===== src/rtl/flopoco_pkg.sv =====
// FloPoCo 11/52 operand format: exception codes, field positions and ordering rank.
package flopoco_pkg;

  localparam int unsigned EXC_HI   = 65;
  localparam int unsigned EXC_LO   = 64;
  localparam int unsigned SIGN_BIT = 63;
  localparam int unsigned EXP_HI   = 62;
  localparam int unsigned EXP_LO   = 52;
  localparam int unsigned FRAC_HI  = 51;
  localparam int unsigned FRAC_LO  = 0;

  localparam logic [1:0] EXC_ZERO = 2'b00;
  localparam logic [1:0] EXC_NORM = 2'b01;
  localparam logic [1:0] EXC_INF  = 2'b10;
  localparam logic [1:0] EXC_NAN  = 2'b11;

  localparam logic [EXC_HI:0] FP_NAN_CANON = {EXC_NAN, 64'b0};

  // Encoding order is the numeric order of the classes; NaN sits outside it.
  typedef enum logic [2:0] {
    RANK_NEG_INF,
    RANK_NEG_NORM,
    RANK_ZERO,
    RANK_POS_NORM,
    RANK_POS_INF,
    RANK_NAN
  } rank_e;

  function automatic rank_e fp_rank(input logic [1:0] exc, input logic sign);
    rank_e r;
    case (exc)
      EXC_ZERO: r = RANK_ZERO;
      EXC_NORM: r = sign ? RANK_NEG_NORM : RANK_POS_NORM;
      EXC_INF:  r = sign ? RANK_NEG_INF : RANK_POS_INF;
      default:  r = RANK_NAN;
    endcase
    return r;
  endfunction

endpackage


===== src/rtl/flopoco_lt.sv =====
// Combinational strict a < b on FloPoCo operands, plus a NaN-present flag.
module flopoco_lt
  import flopoco_pkg::*;
(
  input  logic [EXC_HI:0] a,
  input  logic [EXC_HI:0] b,
  output logic            lt,
  output logic            nan
);

  rank_e ra;
  rank_e rb;
  logic [EXP_HI:0] ma;
  logic [EXP_HI:0] mb;

  always_comb begin
    ra  = fp_rank(a[EXC_HI:EXC_LO], a[SIGN_BIT]);
    rb  = fp_rank(b[EXC_HI:EXC_LO], b[SIGN_BIT]);
    ma  = {a[EXP_HI:EXP_LO], a[FRAC_HI:FRAC_LO]};
    mb  = {b[EXP_HI:EXP_LO], b[FRAC_HI:FRAC_LO]};
    nan = (ra == RANK_NAN) || (rb == RANK_NAN);
    lt  = 1'b0;
    // Zeros and infinities of one class are equal; only normals look at magnitude.
    if (ra != rb)
      lt = (ra < rb);
    else if (ra == RANK_NEG_NORM)
      lt = (ma > mb);
    else if (ra == RANK_POS_NORM)
      lt = (ma < mb);
  end

endmodule


===== src/rtl/slab_interval_reduce.sv =====
// Two-stage max(tnear)/min(tfar) reduction with a tag/valid/NaN delay line aligned
// to the downstream greater_or_equal flag, and a saturating NaN-beat counter.
module slab_interval_reduce
  import flopoco_pkg::*;
#(
  parameter int unsigned width   = 65,
  parameter int unsigned id_w    = 16,
  parameter int unsigned cmp_lat = 4
) (
  input  logic             clk,
  input  logic             rst,
  input  logic             valid_i,
  input  logic [id_w-1:0]  id_i,
  input  logic [width:0]   tnx,
  input  logic [width:0]   tny,
  input  logic [width:0]   tnz,
  input  logic [width:0]   tfx,
  input  logic [width:0]   tfy,
  input  logic [width:0]   tfz,
  output logic             valid_o,
  output logic [width:0]   tenter,
  output logic [width:0]   texit,
  output logic             nan_o,
  output logic             valid_al_o,
  output logic [id_w-1:0]  id_al_o,
  output logic             nan_al_o,
  output logic [15:0]      nan_cnt
);

  logic lt_max1, nan_max1, lt_min1, nan_min1;
  logic lt_max2, nan_max2, lt_min2, nan_min2;

  logic            v1;
  logic [id_w-1:0] id1;
  logic [width:0]  m1, n1, tnz_r, tfz_r;
  logic            nan1;
  logic [id_w-1:0] id2;

  // Ties go to the earlier axis: max swaps only on a < b, min only on later < earlier.
  flopoco_lt u_max1 (.a(tnx), .b(tny), .lt(lt_max1), .nan(nan_max1));
  flopoco_lt u_min1 (.a(tfy), .b(tfx), .lt(lt_min1), .nan(nan_min1));
  flopoco_lt u_max2 (.a(m1), .b(tnz_r), .lt(lt_max2), .nan(nan_max2));
  flopoco_lt u_min2 (.a(tfz_r), .b(n1), .lt(lt_min2), .nan(nan_min2));

  always_ff @(posedge clk) begin
    if (rst) begin
      v1    <= 1'b0;
      id1   <= '0;
      m1    <= '0;
      n1    <= '0;
      tnz_r <= '0;
      tfz_r <= '0;
      nan1  <= 1'b0;
    end else begin
      v1    <= valid_i;
      id1   <= id_i;
      m1    <= lt_max1 ? tny : tnx;
      n1    <= lt_min1 ? tfy : tfx;
      tnz_r <= tnz;
      tfz_r <= tfz;
      nan1  <= nan_max1 | nan_min1;
    end
  end

  always_ff @(posedge clk) begin
    if (rst) begin
      valid_o <= 1'b0;
      id2     <= '0;
      nan_o   <= 1'b0;
      tenter  <= '0;
      texit   <= '0;
    end else begin
      valid_o <= v1;
      id2     <= id1;
      nan_o   <= nan1 | nan_max2 | nan_min2;
      if (nan1 | nan_max2 | nan_min2) begin
        tenter <= FP_NAN_CANON;
        texit  <= FP_NAN_CANON;
      end else begin
        tenter <= lt_max2 ? tnz_r : m1;
        texit  <= lt_min2 ? tfz_r : n1;
      end
    end
  end

  logic [cmp_lat-1:0] vd;
  logic [cmp_lat-1:0] nd;
  logic [id_w-1:0]    idd [cmp_lat];

  always_ff @(posedge clk) begin
    if (rst) begin
      vd <= '0;
      nd <= '0;
      for (int unsigned i = 0; i < cmp_lat; i++) idd[i] <= '0;
    end else begin
      vd[0]  <= valid_o;
      nd[0]  <= nan_o;
      idd[0] <= id2;
      for (int unsigned i = 1; i < cmp_lat; i++) begin
        vd[i]  <= vd[i-1];
        nd[i]  <= nd[i-1];
        idd[i] <= idd[i-1];
      end
    end
  end

  assign valid_al_o = vd[cmp_lat-1];
  assign nan_al_o   = nd[cmp_lat-1];
  assign id_al_o    = idd[cmp_lat-1];

  always_ff @(posedge clk) begin
    if (rst)
      nan_cnt <= '0;
    else if (valid_o && nan_o && (nan_cnt != '1))
      nan_cnt <= nan_cnt + 16'd1;
  end

endmodule


===== config.mk =====
export PLATFORM = ihp-sg13g2
export DESIGN_NAME = slab_interval_reduce
export DESIGN_NICKNAME = d
export VERILOG_FILES = /design/src/rtl/flopoco_pkg.sv /design/src/rtl/flopoco_lt.sv /design/src/rtl/slab_interval_reduce.sv
export SDC_FILE = /design/constraint.sdc
export NUM_CORES = 1
export LEC_CHECK = 0
export ABC_AREA = 1
export BUFFER_PORTS_ARGS = -buffer_cell sg13g2_buf_2
export CAP_MARGIN = 10
export CORE_MARGIN = 25
export CORE_UTILIZATION = 50
export DETAILED_ROUTE_END_ITERATION = 10
export PLACE_DENSITY = 0.84
export SYNTH_ARGS = -nofsm -noshare
export SYNTH_HDL_FRONTEND = slang
export SYNTH_SLANG_ARGS = --single-unit

===== constraint.sdc =====
create_clock -name clk -period 2.25 [get_ports clk]
set_clock_uncertainty 0.1 [all_clocks]
set_input_delay 0.1125 -clock clk [delete_from_list [all_inputs] [get_ports clk]]
set_output_delay 0.1125 -clock clk [all_outputs]
set_load 0.03 [all_outputs]

==> flow_metrics.py, run 1 <==
metrics = {
    "sta": {
        "slew_headroom": 0.8018,
        "tns_ns": -7.147,
        "period_minus_slack_ns": 2.435,
        "clock.fmax_ghz": 0.4108,
        "worst_slew_pin_slew_ns": 0.4969,
        "drv_fanout": 1,
        "rsz0062_at_grt": "true",
        "worst_slack_ns": -0.1845,
        "maxSlewViolCount": 0,
        "hold_viol": 0,
        "setup_violations": 80,
        "fin_crit_sh": 1.082,
    },
    "final_layout": {
        "layout_commonest_cell": "buf_2",
        "fin_nets": 5508,
        "final_cell_mix": "buf_2, tiehi, dfrbpq_1",
        "final_cells": 5107,
        "drive_gt1_frac": 0.2838,
        "area_growth_pct": 45.26,
        "fillers": 3766,
    },
    "routing": {
        "vias": 30790,
        "metal2Wirelength_um": 82060,
        "wl_um": 168400,
        "metal4_length_um": 22770,
        "routed_via_density": 6.029,
        "metal3_wirelength_um": 62680,
        "drc": 0,
        "antenna_left": 0,
        "first_iter_violations": 3099,
        "avgRoutedWirePerCell_um": 32.97,
        "first_pass_iters": 5,
        "highest_layer": "Metal5",
    },
    "setup_path": {
        "rrSetupSlack_ns": -0.02,
        "endpoint_kind": "flip-flop",
        "rr_worst_depth": 20,
        "cp_max_fo": 8,
        "start_kind": "input port",
        "r2r_end": "tenter[61]$_SDFF_PP0_",
        "worst_ep_required_time_ns": 2.33,
        "cp.arrival_ns": 2.51,
        "worstSetupPathType": "in2reg",
        "worstReg2RegStart": "tnz_r[57]$_SDFF_PP0_",
        "setup.worst_path.start": "tfy[14]",
    },
    "logic_synthesis": {
        "syn-instance-count": 3320,
        "synthFlopType": "dfrbpq_1",
        "ys_warn_count": 1,
        "synth_area_um2": 51090,
        "ys_seq_elements": 520,
        "syn_area_per_cell_um2": 15.39,
        "yosysSeqAreaShare": 0.4986,
        "synth_cell_types": 36,
    },
    "floorplan": {
        "row_count": 84,
        "tapCellCount": 0,
        "ios": 583,
        "core-area_um2": 101400,
        "die_h_um": 369.7,
        "start_util": 0.5041,
        "die_w_um": 369.7,
        "die_area_um2": 136600,
    },
    "place": {
        "dpl.cell_count": 4553,
        "dp_hpwl_um": 104400,
        "io_buffers": 582,
        "gp_congestion": 0.6450,
    },
    "flow_run": {
        "drv_cap": 0,
    },
    "pwr": {
        "peakVddDrop_mv": 8.658,
        "leakagePower_nw": 2476,
        "p_per_area_nw_per_um2": 383.7,
    },
    "hold_path": {
        "whs_path_depth": 6,
        "min_to": "m1[21]$_SDFF_PP0_",
        "worstHoldStart": "tnx[21]",
        "hold_path_class": "in2reg",
    },
    "global_route": {
        "antenna_found_initial": 1,
        "gr-total-overflow": 0,
        "grt_usage": 0.1481,
        "grt_max_degree": 17,
        "grt_pass1_wl_um": 228000,
        "grt_pass1_vias": 28250,
    },
    "clock_network": {
        "clk_latency_ns": 0.34,
        "cts_htree_levels": 4,
        "cts-root-buf": "buf_16",
        "clockBufferDepth": 3,
        "clock-sinks": 520,
        "tritoncts": "done",
        "numCtsBuffers": 82,
        "cts.clk_slew.worst_paths_ns": 0.03,
    },
    "run_status": {
        "violations": "max-fanout violations, negative setup slack",
        "status": "finished with violations",
    },
}
[critical path, stage by stage]
cell           delay, ns
dlygate4sd3_1       0.39
inv_4               0.05
nand2_2             0.04
o21ai_1             0.12
nor4_2              0.22
nand3b_1            0.20
inv_2               0.09
nand4_1             0.24
nor4_2              0.19
nand3_1             0.12
nand4_1             0.07
nand2_2             0.05
nand3_1             0.08
nand2_2             0.08
buf_8               0.13
buf_8               0.10
nand2b_1            0.05
nor2b_1             0.16
[sequential cells by signal, indices dropped and copies added, names as in the netlist]
signal / cells
id1: 16
id2: 16
idd: 64
m1: 66
n1: 66
nan1: 1
nan_cnt: 16
nan_o: 1
nd: 4
tenter: 66
texit: 66
tfz_r: 66
tnz_r: 66
v1: 1
valid_o: 1
vd: 4
[where the power goes]
group / internal (W) / total, W / switching, W
combinational: 0.00263 / 0.00551 / 0.00288
clock: 0.00625 / 0.00931 / 0.00306
sequential: 0.0133 / 0.0137 / 0.000321
total: 0.0222 / 0.0285 / 0.00626
[cells by family after synthesis]
logic type / after synthesis / share of synthesized area
simple gates: 1908 / 0.3436
buf+inv: 616 / 0.1029
flops: 520 / 0.4986
compound gates: 264 / 0.05161
xor+xnor: 11 / 0.003125
other cells: 1 / 0.0001421
[layer usage]
metal | global-route usage | vias to the layer above
Metal4 | 0.03376 | 88
Metal1 | - | 13920
Metal3 | 0.2007 | 2580
Metal5 | 0.0009943 | -
Metal2 | 0.3785 | 14200
[repair_timing]
item                                    in CTS  in global routing
resized for setup                           29                410
setup buffers                               11                 78
endpoints found under the hold margin      284                  1
hold buffers                               412                  1
pin swaps                                   10                119
endpoints found under the setup margin      71                262
[cells in the mapped netlist (all sizes together) (6+ instances only)]
cell,instances,area [um^2]
dfrbpq,520,25470
nor2,487,3640
nand2,486,3984
inv,473,2629
nor2b,410,4072
nor3,188,2482
nand3,184,1669
buf,143,2629
a22oi,93,1009
o21ai,79,716.7
a21oi,78,713.1
nand2b,69,631.4
nor4,30,468.1
nand4,26,283.0
nand3b,15,190.5
a221oi,11,159.7
and2,9,81.65
xor2,6,87.09
[worst max-delay path by stage]
stage,to,slack (ns)
final,n1[11]$_SDFF_PP0_,-0.18
after global routing,n1[23]$_SDFF_PP0_,-0.21
after CTS,tenter[13]$_SDFF_PP0_,-0.008
after detailed placement,tenter[50]$_SDFF_PP0_,-0.11
after global placement,n1[49]$_SDFF_PP0_,-0.03
after floorplan,nan_cnt[13]$_SDFFE_PP0P_,0.45
[per-stage QoR]
| step | hold slack (ns) | cell area [um^2] | util | power [W] | setup WS [ns] |
|---|---|---|---|---|---|
| 2_1_floorplan | 0.1026 | 54860 | - | 0.01643 | 0.4469 |
| 3_3_place_gp | 0.1473 | 60290 | 0.5948 | 0.01738 | -0.03289 |
| 3_5_place_dp | 0.1478 | 60290 | 0.5948 | 0.01747 | -0.1143 |
| 4_1_cts | 0.007048 | 71630 | 0.7067 | 0.02714 | -0.008406 |
| 5_1_grt | -0.001646 | 74220 | 0.7323 | 0.02918 | -0.2127 |
| 6_report | 0.07098 | 74220 | 0.7323 | 0.02848 | -0.1845 |
[area by class of cell]
cell class	count	area, um^2	area share
multi-input cells	2183	21300	0.2870
clock buffers	97	4400	0.05929
tie cells	520	3774	0.05085
repair buffers	1313	16470	0.2220
diodes	1	5.443	0.00007334
inverters	473	2763	0.03723
flip-flops and latches	520	25500	0.3436
(Power assumes the default switching activity.)
==> inputs of run 2 (changes only) <==
--- a/config.mk
+++ b/config.mk
@@ -8,10 +8,12 @@
 export ABC_AREA = 1
 export BUFFER_PORTS_ARGS = -buffer_cell sg13g2_buf_2
 export CAP_MARGIN = 10
+export CELL_PAD_IN_SITES_DETAIL_PLACEMENT = 0
+export CELL_PAD_IN_SITES_GLOBAL_PLACEMENT = 1
 export CORE_MARGIN = 25
-export CORE_UTILIZATION = 50
+export CORE_UTILIZATION = 44
 export DETAILED_ROUTE_END_ITERATION = 10
-export PLACE_DENSITY = 0.84
+export PLACE_DENSITY = 0.92
 export SYNTH_ARGS = -nofsm -noshare
 export SYNTH_HDL_FRONTEND = slang
 export SYNTH_SLANG_ARGS = --single-unit
==> run 2 against run 1 <==
Effect of this change:
- the run still ends with max-fanout violations, negative setup slack unresolved
- flip-flop and latch count is the same
- global-route usage is 3.2 points lower
- clock power shrank 2%
- final cell count about the same
- power is 1.9% lower
- utilization decreased by 8.7 points
- clock-buffer cell count unchanged
- sequential power hardly changed
- sequential share of layout area rose by 0.15 points
- register-to-register slack gained 0.11 ns
- non-clock buffer count is 2 higher
- largest power group unchanged
- highest routed layer unchanged
==> flow_metrics.py, run 2 (synthesis results as in run 1) <==
metrics = {
    "routing": {
        "antenna_left": 0,
        "metal2Wirelength_um": 71260,
        "routed_via_density": 5.322,
        "drc": 0,
        "first_pass_iters": 7,
        "first_iter_violations": 1778,
        "vias": 27190,
        "wl_um": 141900,
        "metal3_wirelength_um": 60860,
        "avgRoutedWirePerCell_um": 27.78,
        "metal4_length_um": 9164,
    },
    "flow_run": {
        "drv_cap": 0,
    },
    "final_layout": {
        "area_growth_pct": 44.60,
        "final_cell_mix": "buf_2, tiehi, dfrbpq_1",
        "fin_nets": 5510,
        "layout_commonest_cell": "buf_2",
        "finalInstanceArea_um2": 73880,
        "drive_gt1_frac": 0.2708,
        "multiInputGateArea_um2": 21180,
        "antenna_cells": 0,
        "regArea_um2": 25490,
        "fillers": 5468,
        "final_util": 0.6453,
    },
    "pwr": {
        "leakagePower_nw": 3179,
        "total_power_w": 0.02792,
        "peakVddDrop_mv": 18.65,
        "p_per_area_nw_per_um2": 378.0,
    },
    "sta": {
        "rsz0062_at_grt": "true",
        "clock.fmax_ghz": 0.4397,
        "fin_crit_sh": 1.011,
        "period_minus_slack_ns": 2.274,
        "setup_violations": 3,
        "hold_viol": 0,
        "hold_ws_ns": 0.05797,
        "slew_headroom": 0.8495,
        "worst_slack_ns": -0.02439,
        "worst_slew_pin_slew_ns": 0.3773,
        "drv_fanout": 1,
        "maxSlewViolCount": 0,
    },
    "setup_path": {
        "max_stage_delay_ns": 0.38,
        "worstReg2RegStart": "m1[17]$_SDFF_PP0_",
        "setup.worst_path.start": "tfx[57]",
        "cp_max_fo": 8,
        "endpoint_kind": "flip-flop",
        "start_kind": "input port",
        "crit_chain": "buf_2 -> inv_2 -> a22oi_1 -> nand3_1 -> nor4_2 -> nand3_1 -> nor4_2 -> buf_2 -> nand2_2 -> nor4_2 -> nand2_2 -> nand3_1 -> nand3_1 -> buf_1 -> nand2_2 -> buf_8 -> buf_1 -> nand2_2 -> nor2b_2 -> dlygate4sd3_1",
        "cp.arrival_ns": 2.39,
        "cpMaxStageDelayCell": "dlygate4sd3_1",
        "worstSetupPathType": "in2reg",
        "worst_ep_required_time_ns": 2.36,
    },
    "clock_network": {
        "tritoncts": "done",
        "numCtsBuffers": 82,
        "cts_htree_levels": 4,
        "cts.clk_slew.worst_paths_ns": 0.02,
        "cts-root-buf": "buf_16",
        "clockBufferDepth": 3,
        "clk_latency_ns": 0.34,
        "clock-sinks": 520,
    },
    "run_status": {
        "violations": "max-fanout violations, negative setup slack",
        "status": "finished with violations",
    },
    "floorplan": {
        "tapCellCount": 0,
        "row_count": 89,
        "die_w_um": 390.8,
        "ios": 583,
        "start_util": 0.4463,
        "die_area_um2": 152700,
        "die_h_um": 390.8,
        "core-area_um2": 114500,
    },
    "global_route": {
        "grt-busiest-layer": "Metal2",
        "grt_pass1_wl_um": 202800,
        "grt_max_degree": 17,
        "grt_usage": 0.1159,
        "grt_pass1_vias": 27030,
        "antenna_found_initial": 1,
        "gr-total-overflow": 0,
        "use_metal3": 0.1825,
        "metal2_usage": 0.2813,
        "grtUsagemetal4": 0.008245,
    },
    "place": {
        "place_area_um2": 60490,
        "dp_hpwl_um": 106000,
        "gp_congestion": 0.6189,
        "io_buffers": 582,
    },
    "hold_path": {
        "worstHoldStart": "tny[4]",
        "hold_path_class": "in2reg",
    },
}
[run 2: cell types whose count changed in the layout (fill, tap and decap cells not counted), moves of 15 or more]
cell / previous run / this run
nor2_2: 144 / 129
nand2_2: 164 / 149
inv_2: 57 / 38
inv_1: 409 / 428
nand2_1: 322 / 337
nor2_1: 343 / 358
[run 2: layout make-up]
cell class / count / area share
inverters: 473 / 0.03662
flip-flops and latches: 520 / 0.3451
repair buffers: 1315 / 0.2210
tie cells: 520 / 0.05108
multi-input cells: 2183 / 0.2867
clock buffers: 97 / 0.05956
[run 2: per-layer routing]
layer / up-vias / part of all wire
Metal5: - / 0.0042
Metal2: 12180 / 0.50
Metal1: 13890 / -
Metal3: 1098 / 0.43
Metal4: 18 / 0.065
[run 2: through the flow]
stage / setup WS, ns / TNS, ns / cells
finish: -0.02439 / -0.04421 / 5108
global route: -0.1442 / -9.521 / 5108
CTS: -0.01691 / -0.08163 / 5077
detailed placement: -0.4307 / -14.44 / 4563
global placement: -0.01006 / -0.07492 / 4561
floorplan: 0.4469 / 0 / 3839
[run 2: timing repair]
action	in CTS	in global routing
hold buffers	416	4
resized for setup	1	354
setup endpoints to repair	49	234
pin swaps	0	103
setup buffers	1	67
endpoints found under the hold margin	283	4
[run 2: final timing paths]
path | to | slack, ns | depth (start not counted)
max | n1[52]$_SDFF_PP0_ | -0.02 | 20
min | m1[4]$_SDFF_PP0_ | 0.06 | 3
max reg2reg | tenter[23]$_SDFF_PP0_ | 0.09 | 24
min reg2reg | idd[2][3]$_SDFF_PP0_ | 0.15 | 1
[run 2: where the power goes]
| part | switching [W] | internal [W] |
|---|---|---|
| registers | 0.000282 | 0.0133 |
| logic | 0.00261 | 0.00255 |
| clock network | 0.00290 | 0.00625 |
[run 2: critical path: cells and delay by family]
family | cells | cell delay, ns
buffers and inverters | 7 | 0.93
AOI/OAI and AO/OA | 1 | 0.10
and+or+nand+nor | 12 | 1.24
==> inputs of run 3 (changes only) <==
--- a/config.mk
+++ b/config.mk
@@ -14,6 +14,7 @@
 export CORE_UTILIZATION = 44
 export DETAILED_ROUTE_END_ITERATION = 10
 export PLACE_DENSITY = 0.92
+export RECOVER_POWER = 25
 export SYNTH_ARGS = -nofsm -noshare
 export SYNTH_HDL_FRONTEND = slang
 export SYNTH_SLANG_ARGS = --single-unit
==> run 3 against run 2 <==
Effect of this change:
- the run still ends with max-fanout violations, negative setup slack unresolved
- setup slack gained 0.0019 ns
- first-iteration DRC count down 3.1%
- flip-flop and latch count unchanged
- wire length down 0.19%
- non-clock buffer count did not move
- fmax hardly changed
- critical path depth is 2 higher
- register-to-register slack barely moved
- clock-buffer cell count did not move
- final cell count stayed put
- power is 0.19% lower
- critical path type unchanged
==> flow_metrics.py, run 3 (synthesis results as in run 1) <==
metrics = {
    "run_status": {
        "status": "finished with violations",
        "violations": "max-fanout violations, negative setup slack",
    },
    "floorplan": {
        "ios": 583,
        "tapCellCount": 0,
        "die_h_um": 390.8,
        "die_w_um": 390.8,
        "core-area_um2": 114500,
        "row_count": 89,
        "die_area_um2": 152700,
        "start_util": 0.4463,
    },
    "global_route": {
        "grt_pass1_vias": 27030,
        "antenna_found_initial": 1,
        "grt_pass1_wl_um": 202800,
        "gr-total-overflow": 0,
        "grt_max_degree": 17,
        "grt_usage": 0.1159,
    },
    "sta": {
        "rsz0062_at_grt": "true",
        "drv_fanout": 1,
        "setup_violations": 2,
        "hold_viol": 0,
        "worst_slew_pin_slew_ns": 0.3787,
        "period_minus_slack_ns": 2.272,
        "clock.fmax_ghz": 0.4400,
        "fin_crit_sh": 1.010,
        "maxSlewViolCount": 0,
        "slew_headroom": 0.8490,
        "worst_slack_ns": -0.02249,
    },
    "clock_network": {
        "cts-root-buf": "buf_16",
        "cts.clk_slew.worst_paths_ns": 0.03,
        "tritoncts": "done",
        "clockBufferDepth": 3,
        "clock-sinks": 520,
        "numCtsBuffers": 82,
        "clk_latency_ns": 0.34,
        "cts_htree_levels": 4,
    },
    "place": {
        "gp_congestion": 0.6189,
        "dp_hpwl_um": 106000,
        "io_buffers": 582,
        "pre_cts_ws_ns": -0.4307,
    },
    "final_layout": {
        "area_growth_pct": 44.11,
        "fin_nets": 5510,
        "antenna_cells": 0,
        "final_cell_mix": "tiehi, dfrbpq_1, buf_2",
        "layout_commonest_cell": "tiehi",
        "drive_gt1_frac": 0.2445,
    },
    "pwr": {
        "p_per_area_nw_per_um2": 378.5,
        "peakVddDrop_mv": 16.35,
        "total_power_w": 0.02787,
        "leakagePower_nw": 3176,
    },
    "setup_path": {
        "cp.arrival_ns": 2.37,
        "worst_ep_required_time_ns": 2.35,
        "worstSetupPathType": "in2reg",
        "rrSetupSlack_ns": 0.09,
        "start_kind": "input port",
        "cp_max_fo": 7,
        "endpoint_kind": "flip-flop",
    },
    "routing": {
        "routed_via_density": 5.325,
        "antenna_left": 0,
        "avgRoutedWirePerCell_um": 27.72,
        "first_iter_violations": 1722,
        "wl_um": 141600,
        "drc": 0,
        "vias": 27200,
        "first_pass_iters": 5,
    },
    "flow_run": {
        "drv_cap": 0,
    },
    "hold_path": {
        "hold_path_class": "in2reg",
    },
}
## run 3: changes by cell type in the layout (fill, tap and decap cells not counted)
cell and change:
buf_1 +134, buf_2 -133, buf_4 -1
## run 3: critical path, stage by stage
cell,delay (ns)
dlygate4sd3_1,0.35
buf_2,0.09
inv_1,0.06
a22oi_1,0.15
nand2_2,0.10
nor4_2,0.15
nand4_1,0.14
buf_2,0.11
nor3_2,0.08
nand2_2,0.06
nand2_2,0.04
nand2_2,0.05
nand2_2,0.04
nand2_2,0.05
nand3_1,0.04
nand3_1,0.18
buf_4,0.16
buf_8,0.09
buf_4,0.08
nand3_1,0.05
nand2_1,0.10
nor2b_2,0.07
## run 3: metrics by stage
| step | hold WS, ns | TNS, ns | std cells | area (um^2) | utilization |
|---|---|---|---|---|---|
| final | 0.05605 | -0.03799 | 5108 | 73630 | 0.6431 |
| after global routing | 0.01004 | -9.527 | 5108 | 73630 | 0.6431 |
| after CTS | 0.004807 | -0.08163 | 5077 | 71700 | 0.6263 |
| after detailed placement | 0.1478 | -14.44 | 4563 | 60490 | 0.5284 |
| after global placement | 0.1478 | -0.07492 | 4561 | 60480 | 0.5282 |
| after floorplan | 0.1026 | 0 | 3839 | 54860 | - |
## run 3: layer usage
layer / vias to the layer above / track usage / wire, um
Metal4: 24 / 0.008245 / 8989
Metal5: - / 0.001682 / 742
Metal1: 13900 / - / -
Metal3: 1079 / 0.1825 / 60610
Metal2: 12200 / 0.2813 / 71270
## run 3: worst paths after layout
path | endpoint | start | depth (start not counted)
setup / recovery | m1[34]$_SDFF_PP0_ | tny[42] | 22
hold / removal | m1[4]$_SDFF_PP0_ | tny[4] | 3
setup reg to reg | texit[34]$_SDFF_PP0_ | tfz_r[42]$_SDFF_PP0_ | 21
hold reg to reg | idd[2][3]$_SDFF_PP0_ | idd[1][3]$_SDFF_PP0_ | 1
## run 3: cell type report
cell class	count	area (um^2)
repair buffers	1315	16080
flip-flops and latches	520	25490
tie cells	520	3774
clock buffers	97	4400
multi-input cells	2183	21180
fillers	5541	40860
inverters	473	2705
## run 3: repair_timing
action                     CTS  global route
setup endpoints to repair   49           234
gates resized for setup      1           354
hold buffers               416             4
hold endpoints to repair   283             4
cloned                       0             0
setup buffers                1            67
pin swaps                    0           103
## run 3: report_power, final
group / internal, W / total [W] / switching, W
clock: 0.00625 / 0.00915 / 0.00290
combinational: 0.00250 / 0.00511 / 0.00260
sequential: 0.0133 / 0.0136 / 0.000279
